<file path="src/rtl/cdb_arbiter.sv">
// cdb_arbiter: collects results from three execution units (ALU, load/store,
// branch) into small per-source FIFOs and broadcasts at most one result per
// cycle on the common data bus, choosing among non-empty queues round-robin.
//
// Ports:
//   clk, rst           clock and synchronous active-high reset
//   ena                global enable; low freezes every register
//   in_flush           rollback; empties all queues and idles the bus
//   in_<src>_valid     result strobe from ALU / LS / BR
//   in_<src>_rob_tag   destination ROB tag (tag 0 means "no tag", ignored)
//   in_<src>_data      result value
//   out_<src>_full     queue holds FIFO_DEPTH entries (from registered count)
//   out_cdb_valid/rob_tag/data/src   registered broadcast (src 0 ALU, 1 LS, 2 BR)
//   out_overflow       sticky: a tagged result was dropped at a full queue

`ifndef ROB_WIDTH
`define ROB_WIDTH 4
`endif

module cdb_arbiter #(
  parameter int ROB_W      = `ROB_WIDTH,
  parameter int DATA_W     = 32,
  parameter int FIFO_DEPTH = 2
) (
  input  logic              clk,
  input  logic              rst,
  input  logic              ena,
  input  logic              in_flush,
  input  logic              in_alu_valid,
  input  logic [ROB_W-1:0]  in_alu_rob_tag,
  input  logic [DATA_W-1:0] in_alu_data,
  input  logic              in_ls_valid,
  input  logic [ROB_W-1:0]  in_ls_rob_tag,
  input  logic [DATA_W-1:0] in_ls_data,
  input  logic              in_br_valid,
  input  logic [ROB_W-1:0]  in_br_rob_tag,
  input  logic [DATA_W-1:0] in_br_data,
  output logic              out_alu_full,
  output logic              out_ls_full,
  output logic              out_br_full,
  output logic              out_cdb_valid,
  output logic [ROB_W-1:0]  out_cdb_rob_tag,
  output logic [DATA_W-1:0] out_cdb_data,
  output logic [1:0]        out_cdb_src,
  output logic              out_overflow
);

  localparam int NSRC  = 3;
  localparam int PTR_W = (FIFO_DEPTH > 1) ? $clog2(FIFO_DEPTH) : 1;
  localparam int CNT_W = $clog2(FIFO_DEPTH + 1);

  localparam logic [CNT_W-1:0]  CNT_FULL  = CNT_W'(FIFO_DEPTH);
  localparam logic [CNT_W-1:0]  CNT_ZERO  = {CNT_W{1'b0}};
  localparam logic [CNT_W-1:0]  CNT_ONE   = CNT_W'(32'd1);
  localparam logic [PTR_W-1:0]  PTR_ZERO  = {PTR_W{1'b0}};
  localparam logic [PTR_W-1:0]  PTR_ONE   = PTR_W'(32'd1);
  localparam logic [PTR_W-1:0]  PTR_LAST  = PTR_W'(FIFO_DEPTH - 1);
  localparam logic [ROB_W-1:0]  ZERO_ROB  = {ROB_W{1'b0}};
  localparam logic [DATA_W-1:0] ZERO_DATA = {DATA_W{1'b0}};
  localparam logic [1:0]        SRC_ALU   = 2'd0;

  // Advance a queue pointer, wrapping at FIFO_DEPTH (works for any depth).
  function automatic logic [PTR_W-1:0] ptr_inc(input logic [PTR_W-1:0] ptr);
    logic [PTR_W-1:0] nxt;
    if (ptr == PTR_LAST) begin
      nxt = PTR_ZERO;
    end else begin
      nxt = ptr + PTR_ONE;
    end
    return nxt;
  endfunction

  // Next source id modulo 3.
  function automatic logic [1:0] src_inc(input logic [1:0] s);
    logic [1:0] n;
    case (s)
      2'd0:    n = 2'd1;
      2'd1:    n = 2'd2;
      default: n = 2'd0;
    endcase
    return n;
  endfunction

  // Round-robin search starting at prio; returns {found, selected source}.
  // An illegal prio of 3 is treated as ALU so the arbiter self-recovers.
  function automatic logic [2:0] rr_pick(input logic [1:0] prio, input logic [2:0] req);
    logic [1:0] idx;
    logic       found;
    logic [1:0] sel;
    found = 1'b0;
    sel   = 2'd0;
    idx   = (prio == 2'd3) ? 2'd0 : prio;
    for (int k = 0; k < NSRC; k++) begin
      if (!found && req[idx]) begin
        found = 1'b1;
        sel   = idx;
      end else begin
        found = found;
        sel   = sel;
      end
      idx = src_inc(idx);
    end
    return {found, sel};
  endfunction

  // Per-source input views, indexed by source id.
  logic [NSRC-1:0]   in_valid_s;
  logic [ROB_W-1:0]  in_tag_s  [NSRC];
  logic [DATA_W-1:0] in_data_s [NSRC];

  assign in_valid_s   = {in_br_valid, in_ls_valid, in_alu_valid};
  assign in_tag_s[0]  = in_alu_rob_tag;
  assign in_tag_s[1]  = in_ls_rob_tag;
  assign in_tag_s[2]  = in_br_rob_tag;
  assign in_data_s[0] = in_alu_data;
  assign in_data_s[1] = in_ls_data;
  assign in_data_s[2] = in_br_data;

  // Queue storage and bookkeeping.
  logic [ROB_W-1:0]  tag_mem_q  [NSRC][FIFO_DEPTH];
  logic [ROB_W-1:0]  tag_mem_d  [NSRC][FIFO_DEPTH];
  logic [DATA_W-1:0] data_mem_q [NSRC][FIFO_DEPTH];
  logic [DATA_W-1:0] data_mem_d [NSRC][FIFO_DEPTH];
  logic [PTR_W-1:0]  head_q  [NSRC];
  logic [PTR_W-1:0]  head_d  [NSRC];
  logic [PTR_W-1:0]  tail_q  [NSRC];
  logic [PTR_W-1:0]  tail_d  [NSRC];
  logic [CNT_W-1:0]  count_q [NSRC];
  logic [CNT_W-1:0]  count_d [NSRC];

  logic [1:0]        prio_q, prio_d;
  logic              cdb_valid_q, cdb_valid_d;
  logic [ROB_W-1:0]  cdb_tag_q, cdb_tag_d;
  logic [DATA_W-1:0] cdb_data_q, cdb_data_d;
  logic [1:0]        cdb_src_q, cdb_src_d;
  logic              overflow_q, overflow_d;

  logic [NSRC-1:0]   full_s;
  logic [NSRC-1:0]   nonempty_s;
  logic [2:0]        pick_s;
  logic              grant_valid_s;
  logic [1:0]        grant_idx_s;
  logic [NSRC-1:0]   push_s;
  logic [NSRC-1:0]   pop_s;
  logic [NSRC-1:0]   drop_s;

  // Status from registered counts; arbitration never sees this cycle's pushes.
  always_comb begin
    for (int i = 0; i < NSRC; i++) begin
      full_s[i]     = (count_q[i] == CNT_FULL);
      nonempty_s[i] = (count_q[i] != CNT_ZERO);
    end
  end

  assign pick_s        = rr_pick(prio_q, nonempty_s);
  assign grant_valid_s = pick_s[2];
  assign grant_idx_s   = pick_s[1:0];

  // Next-state logic: enable hold, flush, then normal pop/push per source.
  always_comb begin
    tag_mem_d   = tag_mem_q;
    data_mem_d  = data_mem_q;
    head_d      = head_q;
    tail_d      = tail_q;
    count_d     = count_q;
    prio_d      = prio_q;
    cdb_valid_d = cdb_valid_q;
    cdb_tag_d   = cdb_tag_q;
    cdb_data_d  = cdb_data_q;
    cdb_src_d   = cdb_src_q;
    push_s      = 3'b000;
    pop_s       = 3'b000;
    drop_s      = 3'b000;

    if (!ena) begin
      // Frozen: every register keeps its value, inputs are ignored.
      push_s = 3'b000;
    end else if (in_flush) begin
      for (int i = 0; i < NSRC; i++) begin
        head_d[i]  = PTR_ZERO;
        tail_d[i]  = PTR_ZERO;
        count_d[i] = CNT_ZERO;
      end
      prio_d      = SRC_ALU;
      cdb_valid_d = 1'b0;
      cdb_tag_d   = ZERO_ROB;
      cdb_data_d  = ZERO_DATA;
      cdb_src_d   = SRC_ALU;
    end else begin
      if (grant_valid_s) begin
        cdb_valid_d = 1'b1;
        cdb_tag_d   = tag_mem_q[grant_idx_s][head_q[grant_idx_s]];
        cdb_data_d  = data_mem_q[grant_idx_s][head_q[grant_idx_s]];
        cdb_src_d   = grant_idx_s;
        prio_d      = src_inc(grant_idx_s);
      end else begin
        cdb_valid_d = 1'b0;
        cdb_tag_d   = ZERO_ROB;
        cdb_data_d  = ZERO_DATA;
        cdb_src_d   = SRC_ALU;
      end

      for (int i = 0; i < NSRC; i++) begin
        pop_s[i] = grant_valid_s && (grant_idx_s == 2'(i));
        // Full is judged on the registered count, so a pop in the same cycle
        // does not make room for a push into a full queue.
        push_s[i] = in_valid_s[i] && (in_tag_s[i] != ZERO_ROB) && !full_s[i];
        drop_s[i] = in_valid_s[i] && (in_tag_s[i] != ZERO_ROB) && full_s[i];

        if (push_s[i]) begin
          tag_mem_d[i][tail_q[i]]  = in_tag_s[i];
          data_mem_d[i][tail_q[i]] = in_data_s[i];
          tail_d[i]                = ptr_inc(tail_q[i]);
        end else begin
          tail_d[i] = tail_q[i];
        end

        if (pop_s[i]) begin
          head_d[i] = ptr_inc(head_q[i]);
        end else begin
          head_d[i] = head_q[i];
        end

        case ({push_s[i], pop_s[i]})
          2'b10:   count_d[i] = count_q[i] + CNT_ONE;
          2'b01:   count_d[i] = count_q[i] - CNT_ONE;
          default: count_d[i] = count_q[i];
        endcase
      end
    end

    overflow_d = overflow_q | (|drop_s);
  end

  // State registers with synchronous reset that overrides ena and flush.
  always_ff @(posedge clk) begin
    if (rst) begin
      for (int i = 0; i < NSRC; i++) begin
        head_q[i]  <= PTR_ZERO;
        tail_q[i]  <= PTR_ZERO;
        count_q[i] <= CNT_ZERO;
        for (int j = 0; j < FIFO_DEPTH; j++) begin
          tag_mem_q[i][j]  <= ZERO_ROB;
          data_mem_q[i][j] <= ZERO_DATA;
        end
      end
      prio_q      <= SRC_ALU;
      cdb_valid_q <= 1'b0;
      cdb_tag_q   <= ZERO_ROB;
      cdb_data_q  <= ZERO_DATA;
      cdb_src_q   <= SRC_ALU;
      overflow_q  <= 1'b0;
    end else begin
      tag_mem_q   <= tag_mem_d;
      data_mem_q  <= data_mem_d;
      head_q      <= head_d;
      tail_q      <= tail_d;
      count_q     <= count_d;
      prio_q      <= prio_d;
      cdb_valid_q <= cdb_valid_d;
      cdb_tag_q   <= cdb_tag_d;
      cdb_data_q  <= cdb_data_d;
      cdb_src_q   <= cdb_src_d;
      overflow_q  <= overflow_d;
    end
  end

  assign out_alu_full    = full_s[0];
  assign out_ls_full     = full_s[1];
  assign out_br_full     = full_s[2];
  assign out_cdb_valid   = cdb_valid_q;
  assign out_cdb_rob_tag = cdb_tag_q;
  assign out_cdb_data    = cdb_data_q;
  assign out_cdb_src     = cdb_src_q;
  assign out_overflow    = overflow_q;

endmodule

</file>
<file path="config.mk">
export PLATFORM = ihp-sg13g2
export DESIGN_NAME = cdb_arbiter
export DESIGN_NICKNAME = d
export VERILOG_FILES = /design/src/rtl/cdb_arbiter.sv
export SDC_FILE = /design/constraint.sdc
export NUM_CORES = 1
export LEC_CHECK = 0
export ABC_AREA = 0
export BUFFER_PORTS_ARGS = -buffer_cell sg13g2_buf_1
export CAP_MARGIN = 20
export CORE_MARGIN = 24
export CORE_UTILIZATION = 63
export DETAILED_ROUTE_END_ITERATION = 8
export HOLD_SLACK_MARGIN = 0.02
export PLACE_DENSITY_LB_ADDON = 0.25
export RECOVER_POWER = 100
export SKIP_LAST_GASP = 1
export SYNTH_ARGS = -nofsm -noshare
export SYNTH_HDL_FRONTEND = slang
export SYNTH_SLANG_ARGS = --single-unit
</file>
<file path="constraint.sdc">
create_clock -name clk -period 3.1 [get_ports clk]
set_input_delay 0.31 -clock clk [delete_from_list [all_inputs] [get_ports clk]]
set_output_delay 0.31 -clock clk [all_outputs]
set_load 0.02 [all_outputs]
</file>
==> results of run 1 <==
## through the flow
step / util / instances / worst slack [ns] / power, uW
after floorplan: - / 1692 / 1.59 / 5120
after global placement: 0.716 / 1877 / 0.990 / 5210
after detailed placement: 0.716 / 1877 / 0.928 / 5220
after CTS: 0.770 / 1927 / 0.858 / 8320
after global routing: 0.769 / 1927 / 0.666 / 8490
final: 0.769 / 1927 / 0.836 / 8330
## kinds of logic (layout without fill, tap and decap cells)
family | after synthesis | in the layout | share of synthesized area
multiplexers | 97 | 97 | 0.0731
flip-flops | 270 | 270 | 0.549
AND/OR/NAND/NOR | 573 | 573 | 0.180
other | 1 | 270 | 0.000301
buffers and inverters | 134 | 369 | 0.0583
AO/OA/AOI/OAI | 344 | 344 | 0.137
XOR/XNOR | 4 | 4 | 0.00241
## layout make-up
| cell class | instances | share of cell area |
|---|---|---|
| clock buffers | 49 | 0.0699 |
| clock inverters | 1 | 0.000250 |
| inverters | 13 | 0.00244 |
| multi-input cells | 1018 | 0.326 |
| flip-flops and latches | 270 | 0.457 |
| tie cells | 270 | 0.0676 |
| repair buffers | 306 | 0.0768 |
## path summary, 6_finish.rpt
path	endpoint	cells past startpoint
worst max-delay path	out_cdb_data[12]	9
worst min-delay path	data_mem_q[110]	3
worst max register to register	out_cdb_data[12]	9
worst min register to register	out_cdb_rob_tag[1]	2
## synth_stat cells (6+ instances only)
cell type / count
buf_2: 63
mux2_1: 96
nor2b_1: 9
a22oi_1: 81
o21ai_1: 24
nand2_1: 485
dfrbpq_1: 270
buf_8: 8
a21oi_1: 230
inv_1: 13
nand3_1: 6
nand2b_1: 10
nor2_1: 30
buf_1: 38
a221oi_1: 6
buf_4: 8
## flip-flops by register name, indices dropped and copies added, names as in the netlist
signal	flops
head_q	3
out_cdb_valid	1
tail_q	3
prio_q	2
out_cdb_rob_tag	4
out_cdb_src	2
count_q	6
data_mem_q	192
out_cdb_data	32
out_overflow	1
tag_mem_q	24
## power groups by stage
stage	Combinational (uW)	Sequential, uW	Clock [uW]
2_1_floorplan	266	4850	0
3_3_place_gp	354	4860	0
3_5_place_dp	361	4860	0
4_1_cts	366	4820	3130
5_1_grt	414	4830	3250
6_report	376	4820	3130
## per-layer routing
layer   up-vias  part of all wire
Metal2     5162              0.51
Metal3      406              0.44
Metal4        8             0.048
Metal5        -            0.0026
Metal1     5760                 -
## worst max-delay path: cells and delay by family, from the launching register on
family	cells	cell delay [ns]
flip-flops	1	0.23
buffers and inverters	2	0.58
multiplexers	1	0.23
AO/OA/AOI/OAI	3	0.68
AND/OR/NAND/NOR	3	0.41
==> results by stage, run 1 <==
Route:
- The via total after detailed routing is 11300.
- Before antenna repair, the detailed router went through 5 iterations.
- The wire length on Metal2 is 27500 um.
- The detailed-route DRC error count is 0.
- The DRC marker count from the first detailed-route iteration is 911.
- The remaining antenna violation count after routing is 0.
- The routed design uses 2550 um of Metal4 wire.
- The routed wire length is 53600 um.
- The detail-routed net length per standard cell is ~28 um.
- The via density per instance is 5.88.
- Detailed routing placed a total of 23400 um of wire on Metal3.

Placement:
- Summed over all nets, the half-perimeter wirelength after detailed placement is 42300 um.
- The congestion estimate from routability-driven global placement came to between 0.5 and 0.6.
- The count of buffers inserted at the top-level ports is 157.
- The placed cell area is 27000 um^2.

Layout:
- In the layout the commonest cells are 485 x nand2_1, 304 x buf_1, 270 x dfrbpq_1, 270 x tiehi, 230 x a21oi_1.
- In the final layout, flip-flops and latches occupy 13200 um^2.
- The layout overhead on the synthesized area is 20.2%.
- The count of inserted antenna diode cells is 0.
- The total non-filler cell area in the finished layout is 29000 um^2.
- Counting the fill cells in the layout gives between 1500 and 2000.
- The multi-input combinational cell area is 9460 um^2.
- The library cell used most frequently in the layout, excluding fill and tap cells, is nand2_1.
- The post-layout net count is just over 2000.
- In the final layout, the share of cells above drive strength 1 is 0.0291.

Worst setup path:
- The master of the slowest instance on the critical path is o21ai_1.
- At the worst endpoint, the required time is 3.28 ns.
- The critical path starts at count_q[0].
- Across all register-to-register paths, the minimum setup slack is about 0.84 ns.
- The largest single stage delay on the critical path is 0.44 ns.
- The worst setup path category is reg2reg.
- The critical path data arrival time is 2.45 ns.
- The startpoint identified for the worst register-to-register timing path is count_q[0].
- Of all nets on the critical path, the largest fanout is 8.
- The worst setup path is launched from a flop.
- The category of the worst setup path capture point is a flop.
- Traced cell by cell, the critical path runs through or2_1, a22oi_1, nand2b_1, o21ai_1, buf_1, buf_1, mux2_1, a22oi_1, nand2_1.

Synthesis:
- The number of instances in the synthesized netlist is 1423.
- The most used flip-flop cell after synthesis is dfrbpq_1.
- For this run, the number of Yosys warnings is 1.
- Of all cell types, the one taking the most synthesized area is dfrbpq_1.
- In the post-synthesis netlist, the biggest area contributors are dfrbpq_1 55%, nand2_1 15%, a21oi_1 8.7%.
- Averaged over all synthesized cells, the footprint is ~17 um^2.
- The synthesized netlist contains 35 unique library cells.
- The share of the yosys chip area belonging to registers is 0.549.
- The synthesis-stage register bit count is 270.
- The share of synthesized area in the top cell type comes to 0.549.
- The cell area after synthesis is between 20000 and 25000 um^2.

Clocking:
- The number of hold buffers added after CTS was 0.
- In this run the deepest clock path goes through 3 buffers.
- Clock tree synthesis inserted a total of 43 buffers.
- The CTS tree is done.
- The number of setup buffers added after CTS is 0.
- CTS saw between 200 and 300 sinks.
- The H-tree was split into 3 levels.
- Clock-pin slew was measured on the worst setup and hold paths at around 0.030 ns.
- After clock tree synthesis, the repair step resized 0 gates.
- The root buffer cell is buf_8.
- At the later pin of the worst-skew pair, clock insertion delay measures 0.31 ns.

Global route:
- The global router's overall resource usage is 0.118.
- The Metal3 usage in global routing is 0.181.
- The first-pass GRT wire length is between 80000 and 90000 um.
- In the global route stage, Metal2 resource usage came out at 0.300.
- After global routing, the most crowded layer is Metal2.
- The pin count of the biggest net entering global routing is 9.
- The global routing Metal4 resource utilization is 0.00427.
- The initial antenna violation count is 0.
- Global routing finished with a remaining overflow of 0.
- The via count of the first global-routing pass came to ~11000.

Flow run:
- Across the run, the number of max-cap violations was 0.

Pwr:
- Summed over all nets, the switching power comes to 1320 uW.
- The highest ir drop seen on vdd is 6.13 mV.
- The static leakage is just over 0.7 uW.
- The internal power of the cells is 7010 uW.
- The areal power density over the cells is roughly 290 nW/um^2.
- The part of the total power dissipated in combinational logic is 0.045.
- Of the total power, the clock network draws 0.376.
- The switching share of power is 0.158.
- The sequential share of power is 0.579.

Worst hold path:
- In this run the worst hold path is classified as in2reg.
- The worst hold path begins at in_ls_data[14].

STA:
- For this run, the top clock speed supported by timing is 0.442 GHz.
- The worst hold slack across all endpoints is 0.182 ns.
- The max-slew violation count is 0.
- In this run the tightest slew margin relative to its limit is 0.711.
- Setup repair after global routing left no endpoint under its margin.
- Setup total negative slack on the finished layout was measured at 0 ns.
- Of the available clock period, the critical path in the final layout requires 0.730.
- Setup violations remaining at the end of the flow were counted as 0.
- At the pin with the least slew margin, the transition time is roughly 0.72 ns.
- The final hold violation count is 0.
- The clock period could shrink to ~2.3 ns.
- Across the routed clock network, the largest skew measured is about 0.0082 ns.
- The number of max-fanout violations in the final report came to 0.

Floorplanning:
- The count of boundary I/O pins is around 160.
- The die is 244 um wide.
- After floorplanning, the core was sized to cover roughly 38000 um^2.
- The flow inserted 0 tap cells.
- The die covers around 59000 um^2.
- For this configuration, the core starts out at a cell density of 0.640.
- The number of placement rows is 51.
- The vertical die dimension is 244 um.

Run status:
- The flow ran to the end, and the final reports show no timing, DRC or antenna violations.
(Power assumes the default switching activity.)
==> run 2: changes to the inputs <==
--- a/config.mk
+++ b/config.mk
@@ -9,7 +9,7 @@
 export BUFFER_PORTS_ARGS = -buffer_cell sg13g2_buf_1
 export CAP_MARGIN = 20
 export CORE_MARGIN = 24
-export CORE_UTILIZATION = 63
+export CORE_UTILIZATION = 58
 export DETAILED_ROUTE_END_ITERATION = 8
 export HOLD_SLACK_MARGIN = 0.02
 export PLACE_DENSITY_LB_ADDON = 0.25
==> constraint.sdc (replaced) <==
create_clock -name clk -period 2.3 [get_ports clk]
set_input_delay 0.23 -clock clk [delete_from_list [all_inputs] [get_ports clk]]
set_output_delay 0.23 -clock clk [all_outputs]
set_load 0.02 [all_outputs]
==> run 2 against run 1 <==
Global-route usage is 0.80 points lower. Worst hold slack lost 0.080 ns. Die area rose by 6.9%. Clock-buffer cell count unchanged. Final cell count is 0.36% higher. Critical path depth rose by 1. Register-to-register slack got worse by 0.61 ns. Via count decreased by 0.92%. Largest cell class unchanged. Largest power group unchanged.
==> results by stage, run 2 (synthesized netlist as in run 1, its figures left out) <==
Run status:
- The run finished with clean final reports.

Worst hold path:
- The path class of the lowest-slack min-delay path is in2reg.

Floorplanning:
- The initial cell density of the core is 0.591.
- The floorplan step set the die width to about 250 um.
- Pin placement for this block handled 158 I/O pins.
- The initialized floorplan defines 53 standard-cell rows.
- The core region is around 40000 um^2.
- The area of the die is 63400 um^2.
- The tapcell count is 0.
- The floorplan step set the die height to 252 um.

Worst setup path:
- The category of the worst setup path capture point is a flop.
- At the worst endpoint, the required time is 2.48 ns.
- The signal on the critical path passes through or2_1, a22oi_1, nand2b_1, o21ai_1, buf_8, buf_2, buf_1, mux2_1, a22oi_1, nand2_1.
- The largest individual stage delay along the critical path comes from the cell buf_1.
- For flop-to-flop paths, the worst setup slack is 0.22 ns.
- The capture point of the worst path is out_cdb_data[9].
- Counting cells, the worst reg-to-reg path comes to 10.
- In this run the worst setup path begins at count_q[0].
- The startpoint of the worst register-to-register path is count_q[0].
- The peak fanout along the critical path is 8.
- The end of the worst register-to-register path is out_cdb_data[9].
- The critical path data arrival time is 2.26 ns.
- The nature of the critical path startpoint is a flop.
- The delay contributed by the slowest stage of the critical path is 0.26 ns.
- The most numerous cell type found on the critical path is a22oi_1.
- The worst setup path category is reg2reg.

STA:
- The post-route setup TNS is 0 ns.
- The max-slew violation count is 0.
- Dividing the final minimum period by the clock period gives 0.904.
- The number of max-fanout violations in the final report is 0.
- The time the worst path needs with I/O delays and setup is 2.08 ns.
- Setup repair after global routing left no endpoint under its margin.
- The peak clock frequency supported by timing is 0.481 GHz.
- The relative slew slack is 0.760.
- The setup slack of the critical path after layout is 0.221 ns.
- Across the routed clock network, the largest skew measured is 0.00948 ns.
- The final hold violation count is 0.
- Setup violations remaining at the end of the flow were counted as 0.
- The slew at the pin closest to its max-slew limit is 0.601 ns.

Global route:
- The initial antenna violation count is 0.
- Summed over all layers, the global routing overflow is 0.
- The first global-routing pass estimated 80200 um of wire.
- Across every metal layer, demand over resource in global routing totals 0.110.
- The pin count of the biggest net entering global routing is 9.
- The via count of the first global-routing pass came to 11400.

Route:
- Dividing the detail-routed wire length by the instance count gives between 20 and 30 um.
- After the first detailed-routing iteration, the DRC count stood at 652.
- The detailed-route DRC error count is 0.
- The first TritonRoute pass finished after 5 iterations.
- The via density per instance is 5.81.
- Wires add up to 53300 um.
- The remaining antenna violation count after routing is 0.
- The via total after detailed routing is around 11000.

Clocking:
- In this run the deepest clock path goes through 3 buffers.
- The number of H-tree branching levels is 3.
- In this run the post-CTS setup repair buffer count came out at 0.
- Clock-pin slew was measured on the worst setup and hold paths at 0.03 ns.
- In this run, post-CTS hold repair placed 0 buffers.
- Once the clock tree was built, the resizer swapped 0 gates to a different size.
- The root buffer cell chosen for the clock tree is buf_8.
- The latest clock arrival within the worst-skew pair is 0.31 ns.
- The tree built by TritonCTS fans out to 270 sinks.
- The CTS tree is done.
- Buffers inserted during clock tree synthesis total 43.

Placement:
- Prior to clock tree synthesis, the placed netlist has a worst setup slack of ~0.25 ns.
- The HPWL after detailed placement is 42800 um.
- In this run the tool buffered the top-level ports with 157 buffer cells.
- The placer congestion estimate is 0.520.

Layout:
- The share of the core filled with cells is 0.713.
- Leaving out fill and tap cells, the most frequent cell in the layout is nand2_1.
- In the final layout, the share of cells above drive strength 1 is 0.0310.
- For this run, the post-layout net count is 2044.
- The register with the most flip-flops is data_mem_q.
- The count of inserted antenna diode cells is 0.
- The top cell types in the final layout, fill and taps aside, are 486 x nand2_1, 306 x buf_1, 270 x dfrbpq_1, 270 x tiehi, 230 x a21oi_1.
- The layout overhead on the synthesized area is 20.5%.
- The number of flip-flops in the largest register is 192.

Flow run:
- The tool flagged a number of max-cap violations equal to 0.

Pwr:
- The static leakage is approximately 0.88 uW.
- In this run the power spent charging and discharging nets is roughly 1800 uW.
- The share of total power dissipated in combinational logic is 0.045.
- The sequential share of power is 0.579.
- The share of total power dissipated in the clock network is 0.375.
- The highest ir drop seen on vdd is 7.63 mV.
- The internal power of the cells is roughly 9400 uW.
- Of the total power, the share spent switching nets is 0.158.
- In this run the power density over the cells is 386 nW/um^2.
-- run 2: cell types whose count changed in the layout (fill, tap and decap cells not counted) --
cell / delta
buf_4: +3
buf_1: +2
buf_2: +1
buf_8: +1
nand2_1: +1
nand2_2: -1
-- run 2: critical path: cells and delay by family (launching register included) --
kind            cells  cell delay, ns
compound gates      3            0.50
buf+inv             3            0.56
mux                 1            0.22
flops               1            0.24
simple gates        3            0.44
-- run 2: routing by layer --
layer / vias up / GRT usage / routed length [um]
Metal3: 324 / 0.174 / 23500
Metal1: 5762 / - / -
Metal2: 5140 / 0.274 / 27800
Metal4: 6 / 0.00333 / 2010
Metal5: - / 0 / 51
-- run 2: per-stage QoR --
stage / area, um^2 / hold WS (ns) / instances / total power, uW
global placement: 27100 / 0.275 / 1884 / 7040
detailed placement: 27100 / 0.280 / 1884 / 7040
CTS: 29100 / 0.0784 / 1934 / 11200
finish: 29100 / 0.102 / 1934 / 11200
floorplan: 26100 / 0.277 / 1692 / 6900
global route: 29100 / 0.0744 / 1934 / 11500
-- run 2: power by group through the flow --
stage / Combinational, uW / Clock, uW / Sequential, uW
after floorplan: 358 / 0 / 6540
after CTS: 497 / 4230 / 6500
after detailed placement: 493 / 0 / 6550
final: 510 / 4210 / 6500
after global routing: 564 / 4400 / 6500
after global placement: 488 / 0 / 6550
-- run 2: layout make-up --
class	count	area [um^2]
tie	270	1960
clock inverter	1	7.26
fill	1891	11700
clock buffer	49	2030
sequential	270	13200
inverter	13	70.8
timing repair buffer	313	2320
multi-input combinational	1018	9450
-- run 2: worst min-delay path by stage --
stage               slack (ns)               start                  to  cells after the start
global route              0.07      in_br_data[23]      data_mem_q[23]                      3
global placement          0.27    out_cdb_data[16]    out_cdb_data[16]                      2
detailed placement        0.28  out_cdb_rob_tag[1]  out_cdb_rob_tag[1]                      2
finish                    0.10      in_ls_data[15]      data_mem_q[79]                      3
floorplan                 0.28        tag_mem_q[2]        tag_mem_q[2]                      2
CTS                       0.08       in_ls_data[2]      data_mem_q[98]                      3
==> run 3: changes to the inputs <==
--- a/config.mk
+++ b/config.mk
@@ -8,8 +8,9 @@
 export ABC_AREA = 0
 export BUFFER_PORTS_ARGS = -buffer_cell sg13g2_buf_1
 export CAP_MARGIN = 20
+export CORE_ASPECT_RATIO = 0.75
 export CORE_MARGIN = 24
-export CORE_UTILIZATION = 58
+export CORE_UTILIZATION = 53
 export DETAILED_ROUTE_END_ITERATION = 8
 export HOLD_SLACK_MARGIN = 0.02
 export PLACE_DENSITY_LB_ADDON = 0.25
==> constraint.sdc (replaced) <==
create_clock -name clk -period 1.8 [get_ports clk]
set_input_delay 0.18 -clock clk [delete_from_list [all_inputs] [get_ports clk]]
set_output_delay 0.18 -clock clk [all_outputs]
set_load 0.02 [all_outputs]
==> run 3 against run 2 <==
Clock skew is 0.0025 ns higher. Maximum frequency is 21% higher. Non-clock buffer count is 20 higher. Final cell count is 1.0% higher. Sequential share of layout area is 0.48 points lower. Critical path type unchanged.
==> results by stage, run 3 (synthesized netlist as in run 1, its figures left out) <==
Layout:
- The number of flip-flops in the largest register is 192.
- In the final design database the tool counted 2064 nets.
- The register with the most flip-flops is data_mem_q.
- The library cell used most frequently in the layout, excluding fill and tap cells, is nand2_1.
- After filler insertion, the fill cell instance count of the layout stands at between 2000 and 2500.
- In the final layout, the share of cells above drive strength 1 is 0.0455.
- In the layout the commonest cells are 485 x nand2_1, 301 x buf_1, 270 x dfrbpq_1, 270 x tiehi, 230 x a21oi_1.
- The share of the core filled with cells is 0.657.
- Relative to the synthesized area, the layout overhead comes to 21.8%.
- The count of inserted antenna diode cells is 0.

STA:
- The worst pin sits at a relative slew slack of 0.840.
- The total of endpoints with negative setup slack in the final report is 0.
- The final worst clock skew is ~0.012 ns.
- The final worst-path cycle share is 0.956.
- The time the worst path needs with I/O delays and setup is 1.72 ns.
- The max-slew violation count was 0.
- Setup slack on the critical path of the routed design comes to 0.0799 ns.
- The number of max-fanout violations in the final report is 0.
- Setup repair after global routing could not meet its margin everywhere.
- The peak clock frequency supported by timing is 0.581 GHz.
- The final hold violation count is 0.
- For the pin with the worst max-slew slack, the measured transition is 0.401 ns.

Route:
- The detailed router finished its first iteration with 700 violations.
- After detailed routing, the number of vias per cell comes to 5.73.
- For this run, design rule violations remaining after detail routing come to 0.
- The routed layout has 11200 vias.
- The routed wire length is 54100 um.
- The Metal3 wire length is 23900 um.
- After detailed routing, the average wire length per cell comes to 27.7 um.
- The iteration count of the initial detailed-routing pass is 5.
- The remaining antenna violation count after routing is 0.
- The highest metal layer with signal wires is Metal5.
- The wire length on Metal2 is 28300 um.
- In the detailed route, the total length drawn on Metal4 is 1890 um.

Worst setup path:
- The peak fanout along the critical path is 8.
- The delay contributed by the slowest stage of the critical path is 0.23 ns.
- The critical path data arrival time is roughly 1.9 ns.
- STA puts the critical path data required time at 1.99 ns.
- The startpoint of the worst register-to-register path is count_q[0].
- STA classifies the critical path endpoint as a flop.
- The worst setup path is launched from a flop.
- The master of the slowest instance on the critical path is dfrbpq_1.
- Walking the worst path, the cells encountered are or2_2, a221oi_1, o21ai_1, nand2_2, buf_2, buf_1, mux2_1, a22oi_1, nand2_1.
- The critical path is of the reg2reg type.
- The launch point of the worst path is count_q[0].

Floorplanning:
- The initial utilization of the core area, before any placement, comes to 0.540.
- The die covers 68500 um^2.
- In this run the core area contains between 40 and 50 standard-cell rows.
- The chip width is 294 um.
- The placeable core region is 44700 um^2.
- Tap insertion was completed with 0 tapcells.
- The count of boundary I/O pins is roughly 160.
- The vertical die dimension is 233 um.

Clocking:
- TritonCTS built the clock tree.
- Buffers inserted during clock tree synthesis total between 40 and 50.
- The clock drives 270 sinks.
- The H-tree generated during clock tree synthesis spans 3 levels.
- The root buffer cell is buf_8.
- The maximum number of buffers from clock root to sink is 3.
- The latest clock arrival within the worst-skew pair is 0.31 ns.
- After clock tree synthesis, the clock-pin slew on the worst setup and hold paths is 0.03 ns.

Global route:
- The first global-routing pass estimated 82600 um of wire.
- The initial antenna violation count came to 0.
- The residual overflow from global routing is 0.
- The global router's overall resource usage is 0.103.
- The via count of the first global-routing pass was ~11000.
- The pin count of the biggest net entering global routing is 9.

Placement:
- The wire-length estimate of the detail-placed layout is 43100 um.
- The placer congestion estimate is around 0.54.
- The count of buffers inserted at the top-level ports is 157.
- The worst setup slack after placement is 0.0859 ns.

Pwr:
- The total power of the final layout is 14400 uW.
- The highest ir drop seen on vdd is between 10 and 15 mV.
- Summed over all cells, the static leakage comes to 1.10 uW.
- Power spread over the standard cell area amounts to 489 nW/um^2.

Flow run:
- The number of violations of the max-capacitance limit is 0.

Run status:
- The run finished with clean final reports.

Worst hold path:
- The path class of the lowest-slack min-delay path is in2reg.
- In this run the most critical hold path is launched from in_ls_data[30].
## run 3: critical path, delay by kind of cell (launching register included)
| family | cells | cell delay, ns |
|---|---|---|
| DFF | 1 | 0.23 |
| buffers and inverters | 2 | 0.33 |
| AOI/OAI and AO/OA | 3 | 0.47 |
| and+or+nand+nor | 3 | 0.39 |
| muxes | 1 | 0.17 |
## run 3: per-stage QoR
stage	area (um^2)	TNS [ns]	hold WS, ns	instances
after global placement	27400	0	0.279	1901
after CTS	29400	0	0.0242	1952
after detailed placement	27400	0	0.287	1902
after floorplan	26100	0	0.277	1692
after global routing	29400	-0.0952	0.0234	1954
final	29400	0	0.0466	1954
## run 3: final cells by class
cell class | instances | area (um^2) | share of cell area
tie | 270 | 1960 | 0.0667
clock buffer | 49 | 2030 | 0.0690
timing repair buffer | 333 | 2600 | 0.0886
clock inverter | 1 | 7.26 | 0.000247
sequential | 270 | 13200 | 0.450
inverter | 13 | 70.8 | 0.00241
multi-input combinational | 1018 | 9470 | 0.323
## run 3: metal layers
metal   GRT usage  vias to the layer above
Metal4    0.00112                        5
Metal5          0                        -
Metal1          -                     5795
Metal2      0.256                     5106
Metal3      0.164                      288
## run 3: where the power goes
part           switching, uW  internal (uW)
clock                   1810           3580
combinational            426            245
sequential              41.6           8260
total                   2280          12100
## run 3: worst paths after layout
kind                      end  slack [ns]  depth (start not counted)
min reg2reg   data_mem_q[116]        0.29                          2
max reg2reg  out_cdb_data[29]        0.08                          9
min            data_mem_q[94]        0.05                          3
max          out_cdb_data[29]        0.08                          9
## run 3: what timing repair did
item | in CTS | in global routing
hold buffers | 0 | 1
resized for setup | 0 | 6
endpoints found under the hold margin | 0 | 1
setup buffers | 0 | 1
setup endpoints to repair | 0 | 26
